### config.mk
export PLATFORM = asap7
export DESIGN_NAME = instr_fetch_unit
export DESIGN_NICKNAME = d
export VERILOG_FILES = /design/src/rtl/fetch_pkg.sv /design/src/rtl/fetch_fifo.sv /design/src/rtl/instr_fetch_unit.sv
export SDC_FILE = /design/constraint.sdc
export NUM_CORES = 1
export LEC_CHECK = 0
export ABC_CLOCK_PERIOD_IN_PS = 766
export BUFFER_PORTS_ARGS = -buffer_cell BUFx2_ASAP7_75t_R
export CAP_MARGIN = 15
export CORE_UTILIZATION = 47
export CORNER = WC
export DETAILED_ROUTE_END_ITERATION = 10
export GPL_TIMING_DRIVEN = 0
export HOLD_SLACK_MARGIN = 2.0
export PLACE_DENSITY = 0.76
export SETUP_SLACK_MARGIN = 15.0
export SYNTH_ARGS = -nofsm -noshare
export SYNTH_HDL_FRONTEND = slang
export SYNTH_HIERARCHICAL = 1
export SYNTH_MINIMUM_KEEP_SIZE = 0
export SYNTH_SLANG_ARGS = --single-unit
### constraint.sdc
# times in ps, capacitances in fF
create_clock -name clk -period 766 [get_ports clk]
set_clock_uncertainty 5 [all_clocks]
set_input_delay 191.5 -clock clk [delete_from_list [all_inputs] [get_ports clk]]
set_output_delay 191.5 -clock clk [all_outputs]
set_load 3 [all_outputs]
### src/rtl/fetch_pkg.sv
// Shared widths, the prefetch entry layout and the default reset PC for the fetch stage.
package fetch_pkg;
  localparam int XLEN = 32;
  localparam int ILEN = 32;

  localparam logic [XLEN-1:0] DEFAULT_RESET_PC = 32'h0000_0000;

  typedef struct packed {
    logic [XLEN-1:0] pc;
    logic [ILEN-1:0] instr;
  } fetch_entry_t;
endpackage

### src/rtl/fetch_fifo.sv
// Prefetch FIFO of fetch entries; a write is visible at the head one edge later.
// Full rejects pushes unless a pop happens on the same edge; flush empties it.
module fetch_fifo
  import fetch_pkg::*;
#(
  parameter int DEPTH = 2
) (
  input  logic         clk,
  input  logic         rst,
  input  logic         flush,
  input  logic         push,
  input  fetch_entry_t wdata,
  input  logic         pop,
  output fetch_entry_t rdata,
  output logic         full,
  output logic         empty
);
  localparam int AW = $clog2(DEPTH);
  localparam logic [AW:0] FULL_CNT = (AW + 1)'(DEPTH);

  fetch_entry_t  r_mem [DEPTH];
  logic [AW-1:0] r_wr_ptr;
  logic [AW-1:0] r_rd_ptr;
  logic [AW:0]   r_count;

  logic w_do_pop;
  logic w_do_push;

  assign w_do_pop  = pop & ~empty;
  assign w_do_push = push & (~full | w_do_pop);

  always_ff @(posedge clk) begin
    if (rst || flush) begin
      r_wr_ptr <= '0;
      r_rd_ptr <= '0;
      r_count  <= '0;
    end else begin
      if (w_do_push) r_wr_ptr <= r_wr_ptr + 1'b1;
      if (w_do_pop)  r_rd_ptr <= r_rd_ptr + 1'b1;
      case ({w_do_push, w_do_pop})
        2'b10:   r_count <= r_count + 1'b1;
        2'b01:   r_count <= r_count - 1'b1;
        default: r_count <= r_count;
      endcase
    end
  end

  // Storage is left unreset; the count alone decides what is valid.
  always_ff @(posedge clk) begin
    if (w_do_push && !flush && !rst) r_mem[r_wr_ptr] <= wdata;
  end

  assign full  = (r_count == FULL_CNT);
  assign empty = (r_count == '0);
  assign rdata = empty ? '0 : r_mem[r_rd_ptr];
endmodule

### src/rtl/instr_fetch_unit.sv
// PC owner feeding a combinational imem into a prefetch FIFO; head visible 1 edge after fetch, 1 instr/cycle.
// Stalls on full FIFO or fetch_en=0; redirect flushes. FETCH_PERF_CNT_EN adds push/redirect counters.
module instr_fetch_unit
  import fetch_pkg::*;
#(
  parameter logic [31:0] RESET_PC = DEFAULT_RESET_PC,
  parameter int          DEPTH    = 2
) (
  input  logic        clk,
  input  logic        rst,
  input  logic        fetch_en,
  output logic [31:0] imem_addr,
  input  logic [31:0] imem_rdata,
  input  logic        redirect_valid,
  input  logic [31:0] redirect_target,
  output logic        out_valid,
  input  logic        out_ready,
  output logic [31:0] out_pc,
  output logic [31:0] out_instr,
`ifdef FETCH_PERF_CNT_EN
  output logic [31:0] perf_fetched,
  output logic [31:0] perf_redirects,
`endif
  output logic        fetch_misalign
);
  logic [31:0]  r_pc;
  logic [31:0]  w_pc_nxt;
  logic         r_misalign;
  logic         w_pop;
  logic         w_push;
  logic         w_full;
  logic         w_empty;
  fetch_entry_t w_wdata;
  fetch_entry_t w_rdata;

  assign w_pop   = out_valid & out_ready;
  assign w_push  = fetch_en & ~redirect_valid & (~w_full | w_pop);
  assign w_wdata = '{pc: r_pc, instr: imem_rdata};

  always_comb begin
    w_pc_nxt = r_pc;
    if (redirect_valid) w_pc_nxt = {redirect_target[31:2], 2'b00};
    else if (w_push)    w_pc_nxt = r_pc + 32'd4;
  end

  always_ff @(posedge clk) begin
    if (rst) begin
      r_pc       <= RESET_PC;
      r_misalign <= 1'b0;
    end else begin
      r_pc       <= w_pc_nxt;
      r_misalign <= redirect_valid & (|redirect_target[1:0]);
    end
  end

  fetch_fifo #(
    .DEPTH(DEPTH)
  ) u_fifo (
    .clk   (clk),
    .rst   (rst),
    .flush (redirect_valid),
    .push  (w_push),
    .wdata (w_wdata),
    .pop   (w_pop),
    .rdata (w_rdata),
    .full  (w_full),
    .empty (w_empty)
  );

  assign imem_addr      = r_pc;
  assign out_valid      = ~w_empty;
  assign out_pc         = w_rdata.pc;
  assign out_instr      = w_rdata.instr;
  assign fetch_misalign = r_misalign;

`ifdef FETCH_PERF_CNT_EN
  logic [31:0] r_perf_fetched;
  logic [31:0] r_perf_redirects;

  always_ff @(posedge clk) begin
    if (rst) begin
      r_perf_fetched   <= '0;
      r_perf_redirects <= '0;
    end else begin
      if (w_push)         r_perf_fetched   <= r_perf_fetched + 32'd1;
      if (redirect_valid) r_perf_redirects <= r_perf_redirects + 32'd1;
    end
  end

  assign perf_fetched   = r_perf_fetched;
  assign perf_redirects = r_perf_redirects;
`endif
endmodule

==> results.py, run 1 <==
metrics = {
    "synth": {
        "synth_xor_area_share_pct": 0.621,
        "async_flop_share_pct": 0,
        "synth_seq_area_share_pct": 37.1,
        "synth_common_cells": "INVx1, DFFHQNx1, BUFx2",
        "synth_top_flop_cell": "DFFHQNx1",
        "synth_top_area_share_pct": 37.1,
        "synth_comb_area_leader": "compound AO/OA/AOI/OAI gates",
        "yosysMostFrequentCell": "INVx1",
        "synth-compound-area-share_pct": 23.5,
        "synth-simple-area-share_pct": 21.2,
        "ys_ff_latch": 164,
        "yosys-top-cells-area": "DFFHQNx1, OA211x2, BUFx2",
        "netlist_area_um2": 129,
        "synth.distinct_cells": 42,
        "synthCells": 1072,
        "synth_top_cell_by_area": "DFFHQNx1",
        "avgSynthCellArea_um2": 0.120,
        "synthAdderAreaFrac_pct": 0,
        "yosys_warnings": 33,
    },
    "pwr": {
        "ir_worst_vdd_mv": 2.28,
        "power_density_nw_per_um2": 3760,
        "power.leakage_nw": 2170,
    },
    "setup_path": {
        "path_buf_inv": 4,
        "cpMostUsedCell": "BUFx2",
        "crit_family": "buffers and inverters",
        "endpoint_kind": "output pin",
        "max_stage_delay_ps": 121,
        "crit_chain": "NAND2x1 -> BUFx3 -> BUFx2 -> OA211x2 -> BUFx2 -> BUFx2",
        "start_kind": "flip-flop",
        "rrSetupSlack_ps": 51,
        "cp_data_arrival_time_ps": 520,
        "crit_fanout": 10,
        "cp_slowest_cell": "DFFHQNx2",
        "crit_type": "flip-flop to output pin",
        "required_ps": 570,
    },
    "global_route": {
        "track_usage_pct": 10.3,
        "grt_overflow_total": 0,
        "grt_pass1_wl_um": 4520,
        "grt_pass1_vias": 8980,
        "grt_start_max_net_pins": 18,
    },
    "floorplan": {
        "core-area_um2": 272,
        "io_pins": 167,
        "rows": 61,
        "dieWidth_um": 18.6,
        "start_util_pct": 47.4,
        "die_y_um": 18.6,
        "die_area_um2": 345,
    },
    "placed_design": {
        "gp_congestion": 0.553,
        "port_buffers": 164,
        "pre_cts_ws_ps": 28.2,
        "dpl.hpwl_um": 2160,
    },
    "clocking": {
        "cts_resized": 0,
        "htreeDepth": 4,
        "clk_path_buf_depth": 2,
        "clock-sinks": 164,
        "cts_made_buffers": 17,
        "ctsHoldBuffers": 0,
        "cts_setup_buffers": 0,
        "path_clk_slew_ps": 28,
        "cts-root-buf": "BUFx4",
        "clk_latency_ps": 128,
        "cts_tree": "done",
    },
    "cells_and_area": {
        "n_antenna_cell": 0,
        "multi_input_area_um2": 58.5,
        "fillers": 1486,
        "area_growth_pct": 17.9,
        "drive_above_1_share_pct": 46.3,
        "seq_area_um2": 47.8,
        "layout.nets": 1329,
    },
    "routing": {
        "highest_layer": "M5",
        "m3_wirelength_um": 1410,
        "first_pass_iters": 4,
        "wirelength_um": 2960,
        "drt_iter0_markers": 221,
        "wl_m4_um": 341,
        "ant_nets": 0,
        "drc": 0,
        "wl_m2_um": 1130,
        "vias_per_cell": 7.08,
        "wl_per_cell_um": 2.12,
        "vias": 9883,
    },
    "timing": {
        "fin_crit_ps": 716,
        "worst_pin_slew_ps": 130,
        "slew-limit-headroom_pct": 59.3,
        "hold_ws_ps": 88.1,
        "setup_viol": 0,
        "setup_tns_ps": 0,
        "hold_viol": 0,
        "period_share_pct": 93.5,
        "slew_viol_final": 0,
        "rsz0062_at_grt": "false",
        "clock.fmax_ghz": 1.40,
        "finalWorstSetupSlack_ps": 49.6,
    },
    "flow_run": {
        "cap_viol_max_count": 0,
    },
    "outcome": {
        "status": "finished, final reports clean",
    },
    "worst_hold_path": {
        "hp-class": "primary input to flip-flop",
    },
}
## worst reg2reg max path, stage delays in order, from the launching register on
cell	delay, ps
DFFHQNx2	121
NAND2x1	55
BUFx2	64
INVx1	34
OAI21x1	62
NAND2x1	60
INVx3	51
INVx1	41
AO31x2	49
NOR2x2	49
BUFx3	60
OA21x2	42
## where the power goes
part	switching, mW	leakage (nW)	internal, mW
Combinational	0.0463	1580	0.0584
Sequential	0.0162	464	0.250
Clock	0.0898	121	0.108
## layer usage
| metal | global-route usage, % | vias up |
|---|---|---|
| M2 | 24.0 | 5209 |
| M5 | 2.38 | 0 |
| M3 | 20.5 | 684 |
| M1 | - | 3903 |
| M7 | 0 | - |
| M4 | 3.19 | 87 |
| M6 | 0 | 0 |
## placed cells by master (no fill, tap or decap), drive strengths merged, types with 7 or more instances in the layout
master and instances:
OA211 78, AND3 76, OR4 10, OR2 7, NOR2 13, OA21 77, AO32 15, BUF 335
AO21 76, OR3 91, AND2 10, INV 181, CKINVDC 7, AO22 12, NAND2 78, DFFHQN 164
## final cells by class
| class | instances | area share, % |
|---|---|---|
| clock buffer | 21 | 3.00 |
| buffer | 150 | 9.79 |
| timing repair buffer | 164 | 7.86 |
| multi-input combinational | 580 | 38.4 |
| tie | 6 | 0.172 |
| inverter | 177 | 5.15 |
| clock inverter | 11 | 1.85 |
| sequential | 164 | 31.4 |
| tap | 122 | 2.34 |
## registers in the layout, summed over array words and instances, names as in the netlist, named ones only
signal	cells
u_fifo/r_count	2
fetch_misalign	1
u_fifo/r_wr_ptr	1
u_fifo/r_rd_ptr	1
imem_addr	30
u_fifo/r_mem	128
## metrics by stage
step / instances / area [um2] / total power [mW] / utilization, %
detailed placement: 1363 / 145 / 0.379 / 53.2
global route: 1395 / 152 / 0.586 / 55.9
floorplan: 1077 / 129 / 0.359 / -
global placement: 1363 / 145 / 0.378 / 53.2
finish: 1395 / 152 / 0.572 / 55.9
CTS: 1395 / 152 / 0.573 / 55.9
## worst paths after layout
check                           cells past startpoint                   to                start
worst max-delay path                                6            out_pc[6]    u_fifo/r_count[0]
worst min-delay path                                2        imem_addr[10]  redirect_target[10]
worst max register to register                     11  u_fifo/r_mem[1][33]    u_fifo/r_count[0]
worst min register to register                      2  u_fifo/r_mem[1][24]  u_fifo/r_mem[1][24]
## kinds of logic (layout without fill, tap and decap cells)
logic type | Yosys count | after routing
xor gates and xnor gates | 5 | 5
other | 1 | 6
AOI/OAI and AO/OA | 274 | 274
buffers and inverters | 327 | 523
and+or+nand+nor | 301 | 301
DFF | 164 | 164
No activity file was read; power rests on OpenSTA's default activity.
==> run 2, diff against run 1 <==
==> constraint.sdc (replaced) <==
# times in ps, capacitances in fF
create_clock -name clk -period 766 [get_ports clk]
set_clock_uncertainty 5 [all_clocks]
set_input_delay 38.3 -clock clk [delete_from_list [all_inputs] [get_ports clk]]
set_output_delay 38.3 -clock clk [all_outputs]
set_load 3 [all_outputs]
==> run 2 against run 1 <==
Die area is the same. Combinational power grew 8%. Utilization grew 3.4 points. Largest power group unchanged.
==> results.py, run 2 (same netlist as run 1, synthesis figures left out) <==
metrics = {
    "routing": {
        "drc": 0,
        "wl_per_cell_um": 2.00,
        "wirelength_um": 3050,
        "ant_nets": 0,
        "vias_per_cell": 6.83,
        "wl_m2_um": 1150,
        "vias": 10405,
        "first_pass_iters": 3,
        "m3_wirelength_um": 1500,
        "drt_iter0_markers": 249,
        "wl_m4_um": 331,
    },
    "floorplan": {
        "die_area_um2": 345,
        "die_y_um": 18.6,
        "rows": 61,
        "core-area_um2": 272,
        "io_pins": 167,
        "start_util_pct": 47.4,
        "dieWidth_um": 18.6,
    },
    "timing": {
        "setup_viol": 0,
        "hold_viol": 0,
        "rsz0062_at_grt": "false",
        "worst_pin_slew_ps": 134,
        "slew_viol_final": 0,
        "slew-limit-headroom_pct": 58.2,
        "setup_tns_ps": 0,
        "fin_crit_ps": 711,
        "clock.fmax_ghz": 1.41,
        "period_share_pct": 92.8,
    },
    "cells_and_area": {
        "n_antenna_cell": 0,
        "fin_area_um2": 162,
        "multi_input_area_um2": 58.5,
        "seq_area_um2": 47.8,
        "regMostFlops": "u_fifo/r_mem",
        "fillers": 1441,
        "area_growth_pct": 25.2,
        "final_cell_mix": "BUFx2, INVx1, DFFHQNx1",
        "stdcell_count": 1523,
        "largest_reg_flops": 128,
        "layout_commonest_cell": "BUFx2",
        "layout.nets": 1457,
        "drive_above_1_share_pct": 51.2,
    },
    "global_route": {
        "grt_start_max_net_pins": 18,
        "track_usage_pct": 10.6,
        "grt_pass1_wl_um": 4710,
        "grt_pass1_vias": 9576,
        "grt_overflow_total": 0,
    },
    "clocking": {
        "clk_latency_ps": 128,
        "cts-root-buf": "BUFx4",
        "cts_made_buffers": 17,
        "htreeDepth": 4,
        "clock-sinks": 164,
        "cts_tree": "done",
        "cts_setup_buffers": 0,
        "clk_path_buf_depth": 2,
        "path_clk_slew_ps": 28,
    },
    "setup_path": {
        "start_kind": "flip-flop",
        "crit_fanout": 14,
        "max_stage_delay_ps": 121,
        "cp_data_arrival_time_ps": 810,
        "path_buf_inv": 5,
        "crit_family": "buffers and inverters",
        "cp_slowest_cell": "DFFHQNx2",
        "crit_type": "flip-flop to flip-flop",
        "required_ps": 865,
        "crit_chain": "NAND2x1 -> BUFx2 -> INVx1 -> OAI21x1 -> NAND2x1 -> INVx3 -> INVx1 -> AO31x2 -> NOR2x2 -> BUFx3 -> OA21x2",
        "endpoint_kind": "flip-flop",
    },
    "placed_design": {
        "dpl.hpwl_um": 2160,
        "port_buffers": 164,
        "place_area_um2": 145,
        "place_inst": 1363,
        "gp_congestion": 0.553,
    },
    "pwr": {
        "total_power_mw": 0.580,
        "ir_worst_vdd_mv": 2.16,
        "power.leakage_nw": 2290,
        "power_density_nw_per_um2": 3590,
    },
    "flow_run": {
        "cap_viol_max_count": 0,
    },
    "outcome": {
        "status": "finished, final reports clean",
    },
    "worst_hold_path": {
        "hp-class": "primary input to flip-flop",
    },
}
run 2: cell types whose count changed in the layout (fill, tap and decap cells not counted):
cell	previous run	this run
BUFx2	276	404
run 2: path summary, 6_finish.rpt:
path	from	endpoint	slack (ps)	cells after the start
setup / recovery	u_fifo/r_count[0]	u_fifo/r_mem[1][15]	55	11
hold / removal	redirect_target[30]	imem_addr[30]	10	5
setup reg to reg	u_fifo/r_count[0]	u_fifo/r_mem[1][15]	55	11
hold reg to reg	u_fifo/r_mem[1][24]	u_fifo/r_mem[1][24]	96	2
run 2: area by class of cell:
class | instances | share of cell area [%]
tie | 6 | 0.162
clock inverter | 11 | 1.74
sequential | 164 | 29.6
inverter | 177 | 4.85
tap | 122 | 2.20
buffer | 150 | 9.23
timing repair buffer | 292 | 13.2
clock buffer | 21 | 2.83
multi-input combinational | 580 | 36.2
run 2: metrics by stage:
stage / utilization [%] / hold WS (ps) / worst slack, ps
after global routing: 59.3 / 3.61 / 26.5
after detailed placement: 53.2 / 71.2 / 46.0
final: 59.3 / 9.79 / 54.9
after CTS: 59.3 / 3.30 / 40.9
after floorplan: - / 42.8 / 157
after global placement: 53.2 / 70.5 / 56.1
run 2: timing repair:
action,CTS,global route
resized for setup,0,2
hold buffers,126,2
endpoints found under the hold margin,95,2
setup endpoints to repair,0,60
run 2: worst register-to-register path, stage delays in order, from the launching register on:
cell	delay, ps
DFFHQNx2	121
NAND2x1	52
BUFx2	62
INVx1	34
OAI21x1	62
NAND2x1	61
INVx3	52
INVx1	42
AO31x2	49
NOR2x2	48
BUFx3	60
OA21x2	41
run 2: layer usage:
| metal | share of wire, % | global-route usage (%) | vias to the layer above |
|---|---|---|---|
| M1 | - | - | 4159 |
| M2 | 38 | 24.5 | 5450 |
| M3 | 49 | 22.0 | 707 |
| M4 | 11 | 2.94 | 89 |
| M5 | 2.1 | 2.09 | 0 |
| M6 | 0 | 0 | 0 |
| M7 | 0 | 0 | - |
run 2: where the power goes:
| group | internal (mW) | leakage, nW | switching, mW |
|---|---|---|---|
| clock | 0.108 | 121 | 0.0899 |
| combinational | 0.0648 | 1710 | 0.0486 |
| sequential | 0.250 | 464 | 0.0163 |
==> run 3, diff against run 2 <==
Settings changed: CORE_UTILIZATION 47 to 42, PLACE_DENSITY 0.76 to 0.7.
==> run 3 against run 2 <==
Cell area barely moved. Fmax fell by 0.22%. Global-route usage shrank 0.78 points. Critical path type unchanged. Largest power group unchanged.
==> results.py, run 3 (same netlist as run 1, synthesis figures left out) <==
metrics = {
    "cells_and_area": {
        "layout.nets": 1457,
        "fillers": 1618,
        "stdcell_count": 1529,
        "fin_area_um2": 161,
        "fin_util_pct": 53.4,
        "area_growth_pct": 25.1,
        "n_antenna_cell": 0,
        "drive_above_1_share_pct": 51.2,
        "final_cell_mix": "BUFx2, INVx1, DFFHQNx1",
        "regMostFlops": "u_fifo/r_mem",
        "layout_commonest_cell": "BUFx2",
        "largest_reg_flops": 128,
    },
    "timing": {
        "setup_viol": 0,
        "setup_tns_ps": 0,
        "period_share_pct": 93.0,
        "slew-limit-headroom_pct": 57.5,
        "clock.fmax_ghz": 1.40,
        "slew_viol_final": 0,
        "hold_viol": 0,
        "rsz0062_at_grt": "false",
        "worst_pin_slew_ps": 136,
        "fin_crit_ps": 713,
    },
    "worst_hold_path": {
        "hp-class": "primary input to flip-flop",
        "hold_depth": 5,
    },
    "routing": {
        "first_pass_iters": 4,
        "drt_iter0_markers": 159,
        "vias_per_cell": 6.81,
        "ant_nets": 0,
        "vias": 10418,
        "drc": 0,
        "wirelength_um": 3110,
        "wl_per_cell_um": 2.04,
    },
    "global_route": {
        "grt_pass1_vias": 9711,
        "gr-usage-m3_pct": 20.2,
        "grt.busiest_layer": "M2",
        "grt_start_max_net_pins": 19,
        "grt_use_m4_pct": 2.96,
        "grtUsagem2_pct": 22.4,
        "grt_overflow_total": 0,
        "track_usage_pct": 9.82,
        "grt_pass1_wl_um": 4840,
    },
    "setup_path": {
        "worst_r2r_path_depth": 11,
        "cp_data_arrival_time_ps": 811,
        "endpoint_kind": "flip-flop",
        "start_kind": "flip-flop",
        "crit_type": "flip-flop to flip-flop",
        "crit_fanout": 14,
        "required_ps": 865,
    },
    "clocking": {
        "path_clk_slew_ps": 31,
        "cts_made_buffers": 17,
        "clk_latency_ps": 128,
        "cts-root-buf": "BUFx4",
        "clock-sinks": 164,
        "cts_tree": "done",
        "htreeDepth": 4,
        "clk_path_buf_depth": 2,
    },
    "pwr": {
        "power.leakage_nw": 2280,
        "power_density_nw_per_um2": 3470,
        "ir_worst_vdd_mv": 1.56,
        "total_power_mw": 0.561,
    },
    "floorplan": {
        "rows": 64,
        "start_util_pct": 42.7,
        "dieWidth_um": 19.5,
        "io_pins": 167,
        "die_area_um2": 381,
        "die_y_um": 19.5,
        "core-area_um2": 302,
    },
    "flow_run": {
        "cap_viol_max_count": 0,
    },
    "placed_design": {
        "gp_congestion": 0.553,
        "dpl.hpwl_um": 2220,
        "place_inst": 1369,
        "port_buffers": 164,
        "place_area_um2": 145,
    },
    "outcome": {
        "status": "finished, final reports clean",
    },
}
run 3: cell count changes in the layout (fill, tap and decap cells not counted):
cell,change
CKINVDCx5p33,+2
INVx6,-1
CKINVDCx8,+3
INVx5,+2
BUFx10,-1
BUFx4f,-1
BUFx24,-2
CKINVDCx6p67,-2
run 3: area by class of cell:
type | instances | area, um2 | share of cell area [%]
inverters | 177 | 7.83 | 4.85
multi-input cells | 580 | 58.5 | 36.2
repair buffers | 292 | 21.3 | 13.2
well taps | 128 | 3.73 | 2.31
clock inverters | 15 | 3.81 | 2.36
clock buffers | 17 | 3.37 | 2.09
tie cells | 6 | 0.262 | 0.163
flip-flops and latches | 164 | 47.8 | 29.6
plain buffers | 150 | 14.9 | 9.23
run 3: through the flow:
step,setup WS [ps],hold slack [ps]
after CTS,44.4,2.12
final,53.4,11.0
after global placement,50.0,70.5
after global routing,28.1,3.92
after floorplan,157,42.8
after detailed placement,48.9,70.5
run 3: worst max-delay path, cell delays in order (launching register included):
cell	delay, ps
DFFHQNx2	122
NAND2x1	51
BUFx2	63
INVx1	33
OAI21x1	61
NAND2x1	60
INVx3	52
INVx1	41
AO31x2	49
NOR2x2	47
BUFx3	60
OA21x2	40
run 3: where the power goes:
part / internal [mW] / switching, mW / total [mW]
registers: 0.250 / 0.0162 / 0.267
logic: 0.0648 / 0.0485 / 0.115
clock network: 0.0850 / 0.0938 / 0.179
total: 0.400 / 0.158 / 0.561
run 3: timing repair:
action,in CTS,in global routing
endpoints found under the setup margin,0,56
gates resized for setup,0,2
setup buffers,0,0
hold endpoints to repair,95,2
hold buffers,126,2
run 3: metal layers:
metal | wire length, um | share of wire, % | vias to the layer above
M2 | 1220 | 39 | 5456
M3 | 1500 | 48 | 706
M5 | 85 | 2.7 | 0
M4 | 313 | 10 | 97
M6 | 0 | 0 | 0
M1 | - | - | 4159
M7 | 0 | 0 | -
run 3: worst paths after layout:
check                                         start                   to  slack, ps
worst max-delay path              u_fifo/r_count[0]  u_fifo/r_mem[1][57]         53
worst min-delay path            redirect_target[10]        imem_addr[10]         11
worst max register to register    u_fifo/r_count[0]  u_fifo/r_mem[1][57]         53
worst min register to register  u_fifo/r_mem[1][48]  u_fifo/r_mem[1][48]         96
